### src/rtl/insn_fetch_queue_if.sv
// rtl/insn_fetch_queue_if.sv - fetch-stream and RAM read-port bundle for insn_fetch_queue
interface insn_fetch_queue_if #(
  parameter int ADDR_WIDTH = 32,
  parameter int INSN_WIDTH = 32
);
  logic                  insn_valid;
  logic                  insn_ready;
  logic [INSN_WIDTH-1:0] insn_data;
  logic [ADDR_WIDTH-3:0] insn_addr;
  logic                  ram_rd_en;
  logic [ADDR_WIDTH-3:0] ram_rd_addr;
  logic [INSN_WIDTH-1:0] ram_rd_data;

  modport master (
    output insn_valid, insn_data, insn_addr, ram_rd_en, ram_rd_addr,
    input  insn_ready, ram_rd_data
  );

  modport slave (
    input  insn_valid, insn_data, insn_addr, ram_rd_en, ram_rd_addr,
    output insn_ready, ram_rd_data
  );
endinterface

### src/rtl/insn_fetch_queue.sv
// rtl/insn_fetch_queue.sv - prefetching instruction fetch queue between core and SimRAM
// Reads run ahead of the core; each returned word is stored with its word address.
module insn_fetch_queue #(
  parameter int ADDR_WIDTH = 32,
  parameter int INSN_WIDTH = 32,
  parameter int DEPTH      = 4
) (
  input  logic                         clk,
  input  logic                         rst,
  input  logic [ADDR_WIDTH-3:0]        rst_addr,
  input  logic                         halt,
  input  logic                         redirect_en,
  input  logic [ADDR_WIDTH-3:0]        redirect_addr,
  output logic [$clog2(DEPTH+1)-1:0]   fill_level,
  insn_fetch_queue_if.master           bus
);
  localparam int WA = ADDR_WIDTH - 2;
  localparam int PW = $clog2(DEPTH);
  localparam int CW = $clog2(DEPTH + 1);

  logic [WA-1:0]         fetch_pc;
  logic [CW-1:0]         count;
  logic                  inflight;
  logic [PW-1:0]         wr_ptr;
  logic [PW-1:0]         rd_ptr;
  logic [INSN_WIDTH-1:0] data_mem [DEPTH];
  logic [WA-1:0]         addr_mem [DEPTH];
  logic [CW:0]           credit_used;
  logic                  issue;
  logic                  push;
  logic                  pop;

  // A read in flight already owns a slot, so it counts against the credit.
  assign credit_used = {1'b0, count} + {{CW{1'b0}}, inflight};
  assign issue       = !rst && !halt && !redirect_en && (credit_used < (CW+1)'(DEPTH));
  assign push        = inflight && !redirect_en;
  assign pop         = bus.insn_valid && bus.insn_ready;

  assign bus.ram_rd_en   = issue;
  assign bus.ram_rd_addr = fetch_pc;
  assign bus.insn_valid  = !rst && !redirect_en && (count != '0);
  assign bus.insn_data   = data_mem[rd_ptr];
  assign bus.insn_addr   = addr_mem[rd_ptr];
  assign fill_level      = rst ? '0 : count;

  always_ff @(posedge clk) begin
    if (rst) begin
      fetch_pc <= rst_addr;
      count    <= '0;
      inflight <= 1'b0;
      wr_ptr   <= '0;
      rd_ptr   <= '0;
    end else if (redirect_en) begin
      fetch_pc <= redirect_addr;
      count    <= '0;
      inflight <= 1'b0;
      wr_ptr   <= '0;
      rd_ptr   <= '0;
    end else begin
      inflight <= issue;
      if (issue)
        fetch_pc <= fetch_pc + WA'(1);
      if (push)
        wr_ptr <= wr_ptr + PW'(1);
      if (pop)
        rd_ptr <= rd_ptr + PW'(1);
      if (push && !pop)
        count <= count + CW'(1);
      else if (pop && !push)
        count <= count - CW'(1);
    end
  end

  // fetch_pc has already advanced past the returning read, hence the -1.
  always_ff @(posedge clk) begin
    if (!rst && push) begin
      data_mem[wr_ptr] <= bus.ram_rd_data;
      addr_mem[wr_ptr] <= fetch_pc - WA'(1);
    end
  end
endmodule

### src/flat_wrapper.sv
// flat-port wrapper written by rule: the top's interface ports become plain ports
module insn_fetch_queue_flat 
#(
  parameter int ADDR_WIDTH = 32,
  parameter int INSN_WIDTH = 32,
  parameter int DEPTH      = 4
)
  (clk, rst, rst_addr, halt, redirect_en, redirect_addr, fill_level, bus_insn_valid, bus_insn_data, bus_insn_addr, bus_ram_rd_en, bus_ram_rd_addr, bus_insn_ready, bus_ram_rd_data);
  insn_fetch_queue_if #(.ADDR_WIDTH(ADDR_WIDTH), .INSN_WIDTH(INSN_WIDTH)) bus_i ();
  input  logic clk;
  input  logic rst;
  input  logic [ADDR_WIDTH-3:0] rst_addr;
  input  logic halt;
  input  logic redirect_en;
  input  logic [ADDR_WIDTH-3:0] redirect_addr;
  output logic [$clog2(DEPTH+1)-1:0] fill_level;
  output wire logic [$bits(bus_i.insn_valid)-1:0] bus_insn_valid;
  output wire logic [$bits(bus_i.insn_data)-1:0] bus_insn_data;
  output wire logic [$bits(bus_i.insn_addr)-1:0] bus_insn_addr;
  output wire logic [$bits(bus_i.ram_rd_en)-1:0] bus_ram_rd_en;
  output wire logic [$bits(bus_i.ram_rd_addr)-1:0] bus_ram_rd_addr;
  input wire logic [$bits(bus_i.insn_ready)-1:0] bus_insn_ready;
  input wire logic [$bits(bus_i.ram_rd_data)-1:0] bus_ram_rd_data;
  assign bus_insn_valid = bus_i.insn_valid;
  assign bus_insn_data = bus_i.insn_data;
  assign bus_insn_addr = bus_i.insn_addr;
  assign bus_ram_rd_en = bus_i.ram_rd_en;
  assign bus_ram_rd_addr = bus_i.ram_rd_addr;
  assign bus_i.insn_ready = bus_insn_ready;
  assign bus_i.ram_rd_data = bus_ram_rd_data;
  insn_fetch_queue #(.ADDR_WIDTH(ADDR_WIDTH), .INSN_WIDTH(INSN_WIDTH), .DEPTH(DEPTH)) u_core (.clk(clk), .rst(rst), .rst_addr(rst_addr), .halt(halt), .redirect_en(redirect_en), .redirect_addr(redirect_addr), .fill_level(fill_level), .bus(bus_i));
endmodule
### config.mk
export PLATFORM = asap7
export DESIGN_NAME = insn_fetch_queue_flat
export DESIGN_NICKNAME = d
export VERILOG_FILES = /design/src/rtl/insn_fetch_queue_if.sv /design/src/rtl/insn_fetch_queue.sv /design/src/flat_wrapper.sv
export SDC_FILE = /design/constraint.sdc
export NUM_CORES = 1
export LEC_CHECK = 0
export BUFFER_PORTS_ARGS = -buffer_cell BUFx2_ASAP7_75t_R
export CORE_UTILIZATION = 55
export CORNER = TC
export CTS_CLUSTER_DIAMETER = 8
export DETAILED_ROUTE_END_ITERATION = 7
export PLACE_DENSITY = 0.79
export SYNTH_ARGS = -nofsm -noshare
export SYNTH_HDL_FRONTEND = slang
export SYNTH_SLANG_ARGS = --single-unit
### constraint.sdc
# times in ps, capacitances in fF
create_clock -name clk -period 1000 [get_ports clk]
set_input_delay 200 -clock clk [delete_from_list [all_inputs] [get_ports clk]]
set_output_delay 200 -clock clk [all_outputs]
set_load 1 [all_outputs]
==> impl_metrics.prom, run 1 <==
# TYPE chip_impl_metric gauge
chip_impl_info{name="slowest_stage",value="INVx2_ASAP7_75t_R"} 1
chip_impl_metric{name="wire_length_of_the_first_global_routing_pass",unit="um"} 6570
chip_impl_metric{name="detailroute.via_count",unit=""} 14700
chip_impl_metric{name="globalRoute.totalOverflow",unit=""} 0
chip_impl_metric{name="detailedRoute.firstPassIterationCount",unit=""} 4
chip_impl_metric{name="die-width",unit="um"} 21.5
chip_impl_info{name="combinational_family_with_the_most_area_after_synthesis",value="compound AO/OA/AOI/OAI gates"} 1
chip_impl_metric{name="drv_slew",unit=""} 0
chip_impl_metric{name="synthesis.instances",unit=""} 1723
chip_impl_metric{name="finish.net_count",unit=""} 1925
chip_impl_metric{name="powerDensity",unit="nW/um^2"} 3700
chip_impl_metric{name="m4_length",unit="um"} 473
chip_impl_metric{name="dp.final_hpwl",unit="um"} 2540
chip_impl_metric{name="drt_drc_violations_left",unit=""} 0
chip_impl_metric{name="finalCriticalPeriod",unit="ps"} 723
chip_impl_metric{name="cts_sink_count",unit=""} 288
chip_impl_info{name="rsz0062_at_grt",value="false"} 1
chip_impl_metric{name="sequential_to_total_area_share_from_yosys_stat",unit=""} 0.401
chip_impl_metric{name="slowest_delay",unit="ps"} 128
chip_impl_info{name="ys_top_cells_by_count",value="383 x AO21x1_ASAP7_75t_R, 288 x DFFHQNx1_ASAP7_75t_R, 260 x NOR2x1_ASAP7_75t_R"} 1
chip_impl_metric{name="insertedDiodeCount",unit=""} 0
chip_impl_metric{name="yosysWarnings",unit=""} 1
chip_impl_metric{name="crit_path_max_fanout",unit=""} 63
chip_impl_metric{name="tritoncts.num_buffers",unit=""} 36
chip_impl_metric{name="num_rows",unit=""} 71
chip_impl_info{name="worstHoldPathType",value="reg2reg"} 1
chip_impl_metric{name="max-clock-path-buffers",unit=""} 3
chip_impl_metric{name="fmax",unit="MHz"} 1380
chip_impl_metric{name="final_cell_count_no_fill",unit=""} 1987
chip_impl_metric{name="synth_fp_nets",unit=""} 1821
chip_impl_metric{name="drt_wl_total",unit="um"} 4070
chip_impl_metric{name="timing.critical_path.arrival",unit="ps"} 523
chip_impl_metric{name="adder_cell_fraction_of_synth_area",unit=""} 0.000974
chip_impl_metric{name="global_placement_routability_congestion",unit=""} 0.547
chip_impl_metric{name="cp_data_required_time",unit="ps"} 800
chip_impl_metric{name="postCtsResizedCells",unit=""} 0
chip_impl_metric{name="period_share",unit=""} 0.723
chip_impl_info{name="tritoncts",value="built"} 1
chip_impl_info{name="timing.critical_path.cells",value="BUFx3 > INVx2 > OA211x2 > AO21x1 > BUFx2"} 1
chip_impl_metric{name="timing.final.setup_violations",unit=""} 0
chip_impl_metric{name="synth_xor_xnor_area_share",unit=""} 0.0283
chip_impl_metric{name="m3_wirelength",unit="um"} 1880
chip_impl_metric{name="detailed_place.area",unit="sq um"} 219
chip_impl_metric{name="net-switching-power",unit="uW"} 213
chip_impl_metric{name="internal-power",unit="uW"} 628
chip_impl_metric{name="first_global_vias",unit=""} 13600
chip_impl_metric{name="synth-compound-area-share",unit=""} 0.256
chip_impl_metric{name="postSynth.asyncResetShare",unit=""} 0
chip_impl_metric{name="ctsHtreeMaxLevel",unit=""} 2
chip_impl_metric{name="clock_latency_on_the_worst_skew_pair",unit="ps"} 94
chip_impl_info{name="cp_top_family",value="buffers and inverters"} 1
chip_impl_metric{name="final_layout_size_suffix_gt1_frac",unit=""} 0.278
chip_impl_info{name="worst_setup_path_end_kind",value="output pin"} 1
chip_impl_metric{name="setup_tns",unit="ps"} 0
chip_impl_metric{name="fillCellCount",unit=""} 2022
chip_impl_info{name="worstSetupStartpointType",value="flop"} 1
chip_impl_metric{name="port_buffers",unit=""} 193
chip_impl_metric{name="vias_per_cell",unit=""} 7.38
chip_impl_metric{name="layout.cell_area.non_filler",unit="sq um"} 227
chip_impl_info{name="yosys-top-cells-area",value="DFFHQNx1_ASAP7_75t_R 40%, AO21x1_ASAP7_75t_R 16%, NOR2x1_ASAP7_75t_R 11%"} 1
chip_impl_metric{name="cell_variety_after_synth",unit=""} 36
chip_impl_info{name="ys.flop_type",value="DFFHQNx1_ASAP7_75t_R"} 1
chip_impl_metric{name="dieArea",unit="sq um"} 463
chip_impl_metric{name="flow.area_growth_from_synthesis",unit="%"} 8.33
chip_impl_metric{name="post_cts_setup_repair_buffer_count",unit=""} 0
chip_impl_metric{name="numPlacedInstances",unit=""} 1930
chip_impl_info{name="status",value="completed"} 1
chip_impl_metric{name="cp_num_buf_inv",unit=""} 3
chip_impl_info{name="cell_at_the_root_of_the_clock_tree",value="BUFx4_ASAP7_75t_R"} 1
chip_impl_metric{name="timing_hold_violations_final",unit=""} 0
chip_impl_metric{name="share_seq_of_total_power",unit=""} 0.497
chip_impl_metric{name="total_leakage_power",unit="uW"} 0.207
chip_impl_info{name="post-synth-top-count-cell",value="AO21x1_ASAP7_75t_R"} 1
chip_impl_metric{name="ir_worst_vdd",unit="mV"} 1.17
chip_impl_metric{name="post_synth_and_or_nand_nor_area_fraction",unit=""} 0.229
chip_impl_metric{name="max-slew-margin-rel",unit=""} 0.0746
chip_impl_metric{name="area_inside_the_core_boundary",unit="sq um"} 373
chip_impl_metric{name="detail_route.wl_per_cell",unit="um"} 2.05
chip_impl_metric{name="cts.clk_slew.worst_paths",unit="ps"} 15
chip_impl_metric{name="boundaryPins",unit=""} 194
chip_impl_metric{name="start_util",unit=""} 0.562
chip_impl_metric{name="clkPwrFrac",unit=""} 0.304
chip_impl_info{name="worst-setup-path-type",value="reg2out"} 1
chip_impl_metric{name="max-cap-violations",unit=""} 0
chip_impl_metric{name="route.antenna.remaining_nets",unit=""} 0
chip_impl_metric{name="comb_power_share",unit=""} 0.199
chip_impl_info{name="synth_top_cell_by_area",value="DFFHQNx1_ASAP7_75t_R"} 1
chip_impl_metric{name="power.switching_fraction",unit=""} 0.253
chip_impl_metric{name="postSynthAreaPerCell",unit="sq um"} 0.122
chip_impl_metric{name="post_synth_instance_area",unit="sq um"} 210
chip_impl_metric{name="cts_hold_repair.buffers",unit=""} 0
chip_impl_metric{name="grt.total_usage",unit=""} 0.106
chip_impl_metric{name="worst_margin_pin_slew",unit="ps"} 296
chip_impl_metric{name="die_height",unit="um"} 21.5
chip_impl_metric{name="drt-m2-wl",unit="um"} 1610
chip_impl_metric{name="fin_skew",unit="ps"} 6.75
chip_impl_metric{name="area_share_of_the_largest_cell_type_after_synthesis",unit=""} 0.401
chip_impl_metric{name="ys_seq_elements",unit=""} 288
chip_impl_metric{name="largest_net_degree_at_the_start_of_global_routing",unit=""} 125
chip_impl_metric{name="drt_first_iter_violations",unit=""} 358
## flip-flops by register name (all words and copies together), names as in the netlist, named ones only
signal and cells:
u_core.inflight 1, u_core.rd_ptr 2, u_core.wr_ptr 2, u_core.bus.ram_rd_addr 30, u_core.addr_mem 120, u_core.count 3, u_core.data_mem 128
## routing by layer
metal / vias up / share of wire / global-route usage
M5: 0 / 0.026 / 0.0216
M2: 7778 / 0.39 / 0.254
M1: 5921 / - / -
M7: - / 0 / 0
M4: 119 / 0.12 / 0.0351
M3: 849 / 0.46 / 0.206
M6: 0 / 0 / 0
## placed cells by master (no fill, tap or decap), types with 3 or more instances in the layout
cell                  instances
AO21x1_ASAP7_75t_R          383
DFFHQNx1_ASAP7_75t_R        286
NOR2x1_ASAP7_75t_R          260
BUFx2_ASAP7_75t_R           208
INVx1_ASAP7_75t_R           176
AND2x2_ASAP7_75t_R           90
OA211x2_ASAP7_75t_R          82
NAND2x1_ASAP7_75t_R          82
XNOR2x2_ASAP7_75t_R          34
BUFx8_ASAP7_75t_R            32
AND3x1_ASAP7_75t_R           23
OA21x2_ASAP7_75t_R           23
OR3x1_ASAP7_75t_R            23
OR4x1_ASAP7_75t_R            16
AND4x1_ASAP7_75t_R           14
AOI21x1_ASAP7_75t_R          13
AO221x1_ASAP7_75t_R          11
OAI21x1_ASAP7_75t_R          11
OR2x2_ASAP7_75t_R             9
OR5x1_ASAP7_75t_R             8
AO32x1_ASAP7_75t_R            8
OAI22x1_ASAP7_75t_R           5
BUFx4_ASAP7_75t_R             5
OA33x2_ASAP7_75t_R            4
NOR3x1_ASAP7_75t_R            4
AND5x1_ASAP7_75t_R            4
BUFx6f_ASAP7_75t_R            4
XOR2x2_ASAP7_75t_R            3
BUFx4f_ASAP7_75t_R            3
BUFx10_ASAP7_75t_R            3
## worst paths after layout
path / to / cells past startpoint / startpoint / slack, ps
worst min-delay path: flop / 2 / u_core.rd_ptr[0] / 65
worst min register to register: flop / 2 / u_core.rd_ptr[0] / 65
worst max-delay path: bus_insn_addr[22] / 5 / flop / 277
worst max register to register: u_core.addr_mem[1][29] / 5 / u_core.bus.ram_rd_addr[0] / 628
## cell type report
| class | count | area (sq um) | area share |
|---|---|---|---|
| Multi-Input combinational cell | 1122 | 108 | 0.474 |
| Sequential cell | 288 | 84.0 | 0.370 |
| Timing Repair Buffer | 202 | 15.7 | 0.0690 |
| Clock buffer | 56 | 7.76 | 0.0342 |
| Inverter | 177 | 7.76 | 0.0342 |
| Tap cell | 142 | 4.14 | 0.0182 |
## power groups by stage
stage               combinational [uW]  sequential, uW  clock, uW
finish                             167             417        256
global route                       177             419        271
CTS                                169             418        259
detailed placement                 168             428          0
global placement                   167             427          0
floorplan                          128             421          0
## kinds of logic after synthesis
kind of cell,count (synthesis)
adders and majority gates,1
DFF,288
xor gates and xnor gates,37
buffers and inverters,313
and+or+nand+nor,535
AOI/OAI and AO/OA,549
## per-stage QoR
stage               setup slack [ps]  hold WS (ps)   util  total power [uW]
finish                           277          64.6  0.609               841
global route                     249          67.1  0.609               867
CTS                              272          64.9  0.608               845
detailed placement               341          64.6  0.587               595
global placement                 343          63.4  0.587               594
floorplan                        482          63.6      -               548
## worst reg2reg max path: stages (launching register included)
cell and delay, ps:
DFFHQNx1_ASAP7_75t_R 88, AND5x1_ASAP7_75t_R 71, AND5x1_ASAP7_75t_R 80, AND5x1_ASAP7_75t_R 55, XNOR2x2_ASAP7_75t_R 44, AO21x1_ASAP7_75t_R 24
(Power assumes the default switching activity.)
==> run 2, diff against run 1 <==
--- a/config.mk
+++ b/config.mk
@@ -5,6 +5,7 @@
 export SDC_FILE = /design/constraint.sdc
 export NUM_CORES = 1
 export LEC_CHECK = 0
+export ABC_AREA = 1
 export BUFFER_PORTS_ARGS = -buffer_cell BUFx2_ASAP7_75t_R
 export CORE_UTILIZATION = 55
 export CORNER = TC
==> constraint.sdc (replaced) <==
# times in ps, capacitances in fF
create_clock -name clk -period 753 [get_ports clk]
set_input_delay 150.6 -clock clk [delete_from_list [all_inputs] [get_ports clk]]
set_output_delay 150.6 -clock clk [all_outputs]
set_load 1 [all_outputs]
==> impl_metrics.prom, run 2 <==
# TYPE chip_impl_metric gauge
chip_impl_metric{name="dp.final_hpwl",unit="um"} 2760
chip_impl_metric{name="slowest_delay",unit="ps"} 115
chip_impl_metric{name="multi_input_area",unit="sq um"} 112
chip_impl_metric{name="die-width",unit="um"} 21.7
chip_impl_metric{name="timing.critical_path.arrival",unit="ps"} 480
chip_impl_metric{name="global_route.usage.m4",unit=""} 0.0333
chip_impl_metric{name="max-cap-violations",unit=""} 0
chip_impl_metric{name="first_global_vias",unit=""} 14000
chip_impl_metric{name="grt_util_m3",unit=""} 0.221
chip_impl_info{name="tritoncts",value="built"} 1
chip_impl_metric{name="area_inside_the_core_boundary",unit="sq um"} 381
chip_impl_metric{name="vias_per_cell",unit=""} 7.37
chip_impl_metric{name="largest_register_ffs",unit=""} 128
chip_impl_metric{name="crit_path_max_fanout",unit=""} 50
chip_impl_metric{name="drt_first_iter_violations",unit=""} 287
chip_impl_metric{name="period_share",unit=""} 0.838
chip_impl_info{name="grt-busiest-layer",value="M2"} 1
chip_impl_metric{name="area_share_of_the_largest_cell_type_after_synthesis",unit=""} 0.395
chip_impl_metric{name="ys_seq_elements",unit=""} 288
chip_impl_metric{name="postCtsResizedCells",unit=""} 0
chip_impl_metric{name="clock_latency_on_the_worst_skew_pair",unit="ps"} 97
chip_impl_metric{name="rrSetupSlack",unit="ps"} 323
chip_impl_metric{name="m3_wirelength",unit="um"} 2040
chip_impl_metric{name="flow.area_growth_from_synthesis",unit="%"} 7.88
chip_impl_metric{name="post_cts_setup_repair_buffer_count",unit=""} 0
chip_impl_info{name="max_flop_register",value="u_core.data_mem"} 1
chip_impl_metric{name="post_synth_instance_area",unit="sq um"} 213
chip_impl_info{name="worstSetupEndpoint",value="bus_insn_data[3]"} 1
chip_impl_metric{name="grt.total_usage",unit=""} 0.108
chip_impl_metric{name="cts.clk_slew.worst_paths",unit="ps"} 16
chip_impl_metric{name="port_buffers",unit=""} 193
chip_impl_metric{name="finalCriticalPeriod",unit="ps"} 631
chip_impl_metric{name="powerDensity",unit="nW/um^2"} 5090
chip_impl_metric{name="fin_skew",unit="ps"} 7.19
chip_impl_info{name="rsz0062_at_grt",value="false"} 1
chip_impl_metric{name="total_leakage_power",unit="uW"} 0.198
chip_impl_metric{name="wire_length_of_the_first_global_routing_pass",unit="um"} 6840
chip_impl_metric{name="finish.net_count",unit=""} 1921
chip_impl_metric{name="drt_drc_violations_left",unit=""} 0
chip_impl_metric{name="layout.cell_area.non_filler",unit="sq um"} 230
chip_impl_metric{name="postSynth.asyncResetShare",unit=""} 0
chip_impl_info{name="worst-setup-path-type",value="reg2out"} 1
chip_impl_metric{name="num_rows",unit=""} 72
chip_impl_metric{name="cell_variety_after_synth",unit=""} 37
chip_impl_info{name="worst_setup_path_end_kind",value="output pin"} 1
chip_impl_info{name="post-synth-top-count-cell",value="AO21x1_ASAP7_75t_R"} 1
chip_impl_info{name="worstSetupStartpointType",value="flop"} 1
chip_impl_metric{name="yosysWarnings",unit=""} 1
chip_impl_info{name="cell_at_the_root_of_the_clock_tree",value="BUFx4_ASAP7_75t_R"} 1
chip_impl_info{name="final_cell_mix",value="459 x AO21x1_ASAP7_75t_R, 286 x DFFHQNx1_ASAP7_75t_R, 234 x NOR2x1_ASAP7_75t_R, 208 x BUFx2_ASAP7_75t_R, 123 x NAND2x1_ASAP7_75t_R"} 1
chip_impl_metric{name="fmax",unit="MHz"} 1590
chip_impl_metric{name="cts_sink_count",unit=""} 288
chip_impl_info{name="critical_path.most_common_cell",value="AO21x1_ASAP7_75t_R"} 1
chip_impl_metric{name="fillCellCount",unit=""} 2010
chip_impl_metric{name="cts_hold_repair.buffers",unit=""} 0
chip_impl_metric{name="timing.final.setup_violations",unit=""} 0
chip_impl_metric{name="max-slew-margin-rel",unit=""} 0.180
chip_impl_metric{name="max-clock-path-buffers",unit=""} 3
chip_impl_metric{name="synth_fp_nets",unit=""} 1815
chip_impl_metric{name="global_route.usage.m2",unit=""} 0.250
chip_impl_metric{name="ctsHtreeMaxLevel",unit=""} 2
chip_impl_metric{name="setup_tns",unit="ps"} 0
chip_impl_metric{name="largest_net_degree_at_the_start_of_global_routing",unit=""} 95
chip_impl_metric{name="cp_data_required_time",unit="ps"} 602
chip_impl_metric{name="drv_slew",unit=""} 0
chip_impl_metric{name="ir_worst_vdd",unit="mV"} 1.59
chip_impl_metric{name="detailed_place.area",unit="sq um"} 221
chip_impl_metric{name="worst_margin_pin_slew",unit="ps"} 262
chip_impl_info{name="r2r-end",value="u_core.bus.ram_rd_addr[10]"} 1
chip_impl_metric{name="globalRoute.totalOverflow",unit=""} 0
chip_impl_info{name="synth_top_cell_by_area",value="DFFHQNx1_ASAP7_75t_R"} 1
chip_impl_info{name="yosys-top-cells-area",value="DFFHQNx1_ASAP7_75t_R 39%, AO21x1_ASAP7_75t_R 19%, NOR2x1_ASAP7_75t_R 9.6%"} 1
chip_impl_metric{name="final_layout_size_suffix_gt1_frac",unit=""} 0.228
chip_impl_info{name="ys.flop_type",value="DFFHQNx1_ASAP7_75t_R"} 1
chip_impl_metric{name="timing_hold_violations_final",unit=""} 0
chip_impl_metric{name="global_placement_routability_congestion",unit=""} 0.549
chip_impl_metric{name="drt_wl_total",unit="um"} 4230
chip_impl_info{name="ys_top_cells_by_count",value="459 x AO21x1_ASAP7_75t_R, 288 x DFFHQNx1_ASAP7_75t_R, 234 x NOR2x1_ASAP7_75t_R"} 1
chip_impl_metric{name="postSynthAreaPerCell",unit="sq um"} 0.124
chip_impl_metric{name="tritoncts.num_buffers",unit=""} 35
chip_impl_metric{name="detailroute.via_count",unit=""} 14700
chip_impl_metric{name="detail_route.wl_per_cell",unit="um"} 2.13
chip_impl_metric{name="dieArea",unit="sq um"} 470
chip_impl_metric{name="area.sequential",unit="sq um"} 84.0
chip_impl_metric{name="m4_length",unit="um"} 461
chip_impl_metric{name="route.antenna.remaining_nets",unit=""} 0
chip_impl_info{name="timing.critical_path.cells",value="INVx3 > BUFx6f > AO21x1 > AO21x1 > NAND2x1 > BUFx2"} 1
chip_impl_info{name="r2r_start",value="u_core.count[2]"} 1
chip_impl_metric{name="worst-r2r-cell-count",unit=""} 6
chip_impl_info{name="worstHoldPathType",value="reg2reg"} 1
chip_impl_info{name="mostFrequentLayoutCell",value="AO21x1_ASAP7_75t_R"} 1
chip_impl_metric{name="sequential_to_total_area_share_from_yosys_stat",unit=""} 0.395
chip_impl_metric{name="detailedRoute.firstPassIterationCount",unit=""} 4
chip_impl_info{name="slowest_stage",value="DFFHQNx3_ASAP7_75t_R"} 1
chip_impl_metric{name="insertedDiodeCount",unit=""} 0
chip_impl_metric{name="die_height",unit="um"} 21.7
chip_impl_metric{name="drt-m2-wl",unit="um"} 1630
chip_impl_metric{name="start_util",unit=""} 0.558
chip_impl_info{name="status",value="completed"} 1
chip_impl_metric{name="synthesis.instances",unit=""} 1717
chip_impl_metric{name="boundaryPins",unit=""} 194
## run 2: layer usage
metal | up-vias | part of all wire
M1 | 5865 | -
M2 | 7850 | 0.39
M3 | 845 | 0.48
M4 | 119 | 0.11
M5 | 0 | 0.023
M6 | 0 | 0
M7 | - | 0
## run 2: power breakdown
group	internal (uW)	switching, uW	total, uW
Clock	198	159	357
Combinational	139	116	256
Sequential	519	37.1	556
Total	856	313	1170
## run 2: layout make-up
| class | count | share of cell area |
|---|---|---|
| Multi-Input combinational cell | 1174 | 0.489 |
| Sequential cell | 288 | 0.366 |
| Timing Repair Buffer | 204 | 0.0667 |
| Clock buffer | 59 | 0.0356 |
| Inverter | 120 | 0.0238 |
| Tap cell | 144 | 0.0183 |
| Clock inverter | 3 | 0.000953 |
## run 2: per-stage QoR
step                      total power [uW]  utilization  worst slack, ps  std cells  hold WS (ps)
after floorplan                        763            -              335       1717          49.2
after global placement                 823        0.580              204       1930          50.5
after detailed placement               826        0.580              201       1930          50.9
after CTS                             1170        0.602              124       1992          51.0
after global routing                  1200        0.602              104       1992          52.0
final                                 1170        0.602              122       1992          50.5
## run 2: how the worst min path moves through the flow
stage / endpoint / slack [ps] / start / depth (start not counted)
CTS: u_core.addr_mem[3][3] / 51 / u_core.addr_mem[3][3] / 1
floorplan: u_core.addr_mem[3][28] / 49 / u_core.addr_mem[3][28] / 1
global placement: u_core.addr_mem[3][6] / 50 / u_core.addr_mem[3][6] / 1
finish: u_core.addr_mem[3][10] / 50 / u_core.addr_mem[3][10] / 1
global route: u_core.addr_mem[3][3] / 52 / u_core.addr_mem[3][3] / 1
detailed placement: u_core.addr_mem[3][10] / 51 / u_core.addr_mem[3][10] / 1
## run 2: cells by family (layout without fill, tap and decap cells)
logic type	count (synthesis)	in the layout	share of synthesized area
AOI/OAI and AO/OA	658	658	0.298
adders and majority gates	1	1	0.000959
and+or+nand+nor	492	492	0.211
buffers and inverters	255	386	0.0782
DFF	288	288	0.395
xor gates and xnor gates	23	23	0.0173
## run 2: worst max-delay path: cells and delay by family, from the launching register on
family | cells | cell delay, ps
AOI/OAI and AO/OA | 2 | 59
buffers and inverters | 3 | 165
and+or+nand+nor | 1 | 13
DFF | 1 | 115
==> run 3, diff against run 2 <==
--- a/config.mk
+++ b/config.mk
@@ -7,11 +7,11 @@
 export LEC_CHECK = 0
 export ABC_AREA = 1
 export BUFFER_PORTS_ARGS = -buffer_cell BUFx2_ASAP7_75t_R
-export CORE_UTILIZATION = 55
+export CORE_UTILIZATION = 53
 export CORNER = TC
 export CTS_CLUSTER_DIAMETER = 8
 export DETAILED_ROUTE_END_ITERATION = 7
-export PLACE_DENSITY = 0.79
+export PLACE_DENSITY = 0.8
 export SYNTH_ARGS = -nofsm -noshare
 export SYNTH_HDL_FRONTEND = slang
 export SYNTH_SLANG_ARGS = --single-unit
==> constraint.sdc (replaced) <==
# times in ps, capacitances in fF
create_clock -name clk -period 551 [get_ports clk]
set_input_delay 110.2 -clock clk [delete_from_list [all_inputs] [get_ports clk]]
set_output_delay 110.2 -clock clk [all_outputs]
set_load 1 [all_outputs]
==> impl_metrics.prom, run 3 (same netlist as run 2, synthesis figures left out) <==
# TYPE chip_impl_metric gauge
chip_impl_metric{name="period_share",unit=""} 0.903
chip_impl_info{name="rsz0062_at_grt",value="false"} 1
chip_impl_metric{name="detail_route.wl_per_cell",unit="um"} 2.18
chip_impl_metric{name="postCtsResizedCells",unit=""} 0
chip_impl_metric{name="ir_worst_vdd",unit="mV"} 2.82
chip_impl_metric{name="max-slew-margin-rel",unit=""} 0.349
chip_impl_info{name="max_flop_register",value="u_core.data_mem"} 1
chip_impl_metric{name="finalCoreUtilization",unit=""} 0.586
chip_impl_metric{name="clock_latency_on_the_worst_skew_pair",unit="ps"} 98
chip_impl_metric{name="detailedRoute.firstPassIterationCount",unit=""} 4
chip_impl_metric{name="post_cts_setup_repair_buffer_count",unit=""} 0
chip_impl_metric{name="boundaryPins",unit=""} 194
chip_impl_metric{name="route.antenna.remaining_nets",unit=""} 0
chip_impl_metric{name="fin_skew",unit="ps"} 8.13
chip_impl_metric{name="numPlacedInstances",unit=""} 1933
chip_impl_metric{name="ctsHtreeMaxLevel",unit=""} 2
chip_impl_metric{name="max-clock-path-buffers",unit=""} 3
chip_impl_metric{name="die_height",unit="um"} 22.0
chip_impl_metric{name="drv_slew",unit=""} 0
chip_impl_metric{name="finalCriticalPeriod",unit="ps"} 497
chip_impl_metric{name="drt_drc_violations_left",unit=""} 0
chip_impl_metric{name="num_rows",unit=""} 73
chip_impl_metric{name="crit_path_max_fanout",unit=""} 90
chip_impl_metric{name="final_cell_count_no_fill",unit=""} 1996
chip_impl_metric{name="setup_tns",unit="ps"} 0
chip_impl_metric{name="flow.area_growth_from_synthesis",unit="%"} 8.36
chip_impl_metric{name="worstHoldPathCells",unit=""} 3
chip_impl_metric{name="cts_sink_count",unit=""} 288
chip_impl_metric{name="worst-r2r-cell-count",unit=""} 6
chip_impl_metric{name="powerDensity",unit="nW/um^2"} 7070
chip_impl_metric{name="first_global_vias",unit=""} 13900
chip_impl_info{name="holdCritStartpoint",value="rst_addr[18]"} 1
chip_impl_metric{name="total_leakage_power",unit="uW"} 0.200
chip_impl_metric{name="die-width",unit="um"} 22.0
chip_impl_metric{name="grt.total_usage",unit=""} 0.107
chip_impl_metric{name="detailroute.via_count",unit=""} 14700
chip_impl_info{name="worstHoldPathType",value="in2reg"} 1
chip_impl_metric{name="rrSetupSlack",unit="ps"} 182
chip_impl_metric{name="dieArea",unit="sq um"} 486
chip_impl_info{name="cell_at_the_root_of_the_clock_tree",value="BUFx4_ASAP7_75t_R"} 1
chip_impl_info{name="r2r-end",value="u_core.addr_mem[2][23]"} 1
chip_impl_metric{name="largest_register_ffs",unit=""} 128
chip_impl_info{name="worstSetupStartpointType",value="flop"} 1
chip_impl_metric{name="drt_wl_total",unit="um"} 4350
chip_impl_info{name="hold_path_endpoint",value="u_core.bus.ram_rd_addr[18]"} 1
chip_impl_info{name="mostFrequentLayoutCell",value="AO21x1_ASAP7_75t_R"} 1
chip_impl_info{name="worst_setup_path_end_kind",value="output pin"} 1
chip_impl_metric{name="drt_first_iter_violations",unit=""} 221
chip_impl_metric{name="fmax",unit="MHz"} 2010
chip_impl_metric{name="global_placement_routability_congestion",unit=""} 0.547
chip_impl_metric{name="finish.net_count",unit=""} 1923
chip_impl_metric{name="final_layout_size_suffix_gt1_frac",unit=""} 0.229
chip_impl_metric{name="dp.final_hpwl",unit="um"} 2840
chip_impl_metric{name="port_buffers",unit=""} 193
chip_impl_metric{name="drt-m2-wl",unit="um"} 1690
chip_impl_metric{name="max-cap-violations",unit=""} 0
chip_impl_metric{name="largest_net_degree_at_the_start_of_global_routing",unit=""} 125
chip_impl_metric{name="timing_hold_violations_final",unit=""} 0
chip_impl_metric{name="cp_data_required_time",unit="ps"} 441
chip_impl_metric{name="timing.critical_path.arrival",unit="ps"} 387
chip_impl_metric{name="insertedDiodeCount",unit=""} 0
chip_impl_metric{name="tritoncts.num_buffers",unit=""} 36
chip_impl_metric{name="start_util",unit=""} 0.540
chip_impl_metric{name="timing.final.setup_violations",unit=""} 0
chip_impl_info{name="r2r_start",value="u_core.inflight"} 1
chip_impl_metric{name="vias_per_cell",unit=""} 7.38
chip_impl_metric{name="m4_length",unit="um"} 483
chip_impl_metric{name="m3_wirelength",unit="um"} 2070
chip_impl_metric{name="cts.clk_slew.worst_paths",unit="ps"} 17
chip_impl_metric{name="cts_hold_repair.buffers",unit=""} 0
chip_impl_metric{name="area_inside_the_core_boundary",unit="sq um"} 394
chip_impl_metric{name="wire_length_of_the_first_global_routing_pass",unit="um"} 6830
chip_impl_info{name="final_cell_mix",value="459 x AO21x1_ASAP7_75t_R, 286 x DFFHQNx1_ASAP7_75t_R, 234 x NOR2x1_ASAP7_75t_R, 206 x BUFx2_ASAP7_75t_R, 123 x NAND2x1_ASAP7_75t_R"} 1
chip_impl_info{name="tritoncts",value="built"} 1
chip_impl_info{name="status",value="completed"} 1
chip_impl_metric{name="globalRoute.totalOverflow",unit=""} 0
chip_impl_metric{name="worst_margin_pin_slew",unit="ps"} 208
chip_impl_info{name="worst-setup-path-type",value="reg2out"} 1
## run 3: how the worst max path moves through the flow
stage                                   to  slack, ps
floorplan                  u_core.count[2]        200
global placement    u_core.addr_mem[2][23]        134
detailed placement  u_core.addr_mem[2][24]        128
CTS                      bus_insn_data[23]         59
global route             bus_insn_data[19]         43
finish                    bus_insn_data[4]         54
## run 3: per-stage QoR
stage,area (sq um),setup slack (ps),total power [uW],hold WS [ps]
global route,231,42.6,1680,27.2
global placement,222,134,1130,50.6
detailed placement,222,128,1130,50.8
finish,231,53.7,1630,35.7
floorplan,213,200,1040,49.2
CTS,231,59.5,1640,31.6
## run 3: critical path, stage by stage (launching register included)
cell                  delay [ps]
DFFHQNx3_ASAP7_75t_R          69
INVx3_ASAP7_75t_R             32
BUFx10_ASAP7_75t_R            61
AO21x1_ASAP7_75t_R            39
AO21x1_ASAP7_75t_R            24
NAND2x1_ASAP7_75t_R           13
BUFx2_ASAP7_75t_R             21
## run 3: power breakdown
group          leakage (uW)  total [uW]  switching, uW  internal (uW)
sequential           0.0637         759           50.6            709
clock                0.0118         520            222            298
combinational         0.124         351            160            190
total                 0.200        1630            433           1200
## run 3: final cells by class
cell class / count / area (sq um)
clock buffer: 62 / 8.95
clock inverter: 1 / 0.0729
fill: 2036 / 163
inverter: 120 / 5.47
multi-input combinational: 1174 / 112
sequential: 288 / 84.0
tap: 146 / 4.26
timing repair buffer: 205 / 15.6
## run 3: metal layers
metal	vias to the layer above	GRT usage	part of all wire
M5	0	0.0200	0.025
M2	7899	0.249	0.39
M6	0	0	0
M3	835	0.214	0.47
M7	-	0	0
M1	5870	-	-
M4	128	0.0365	0.11
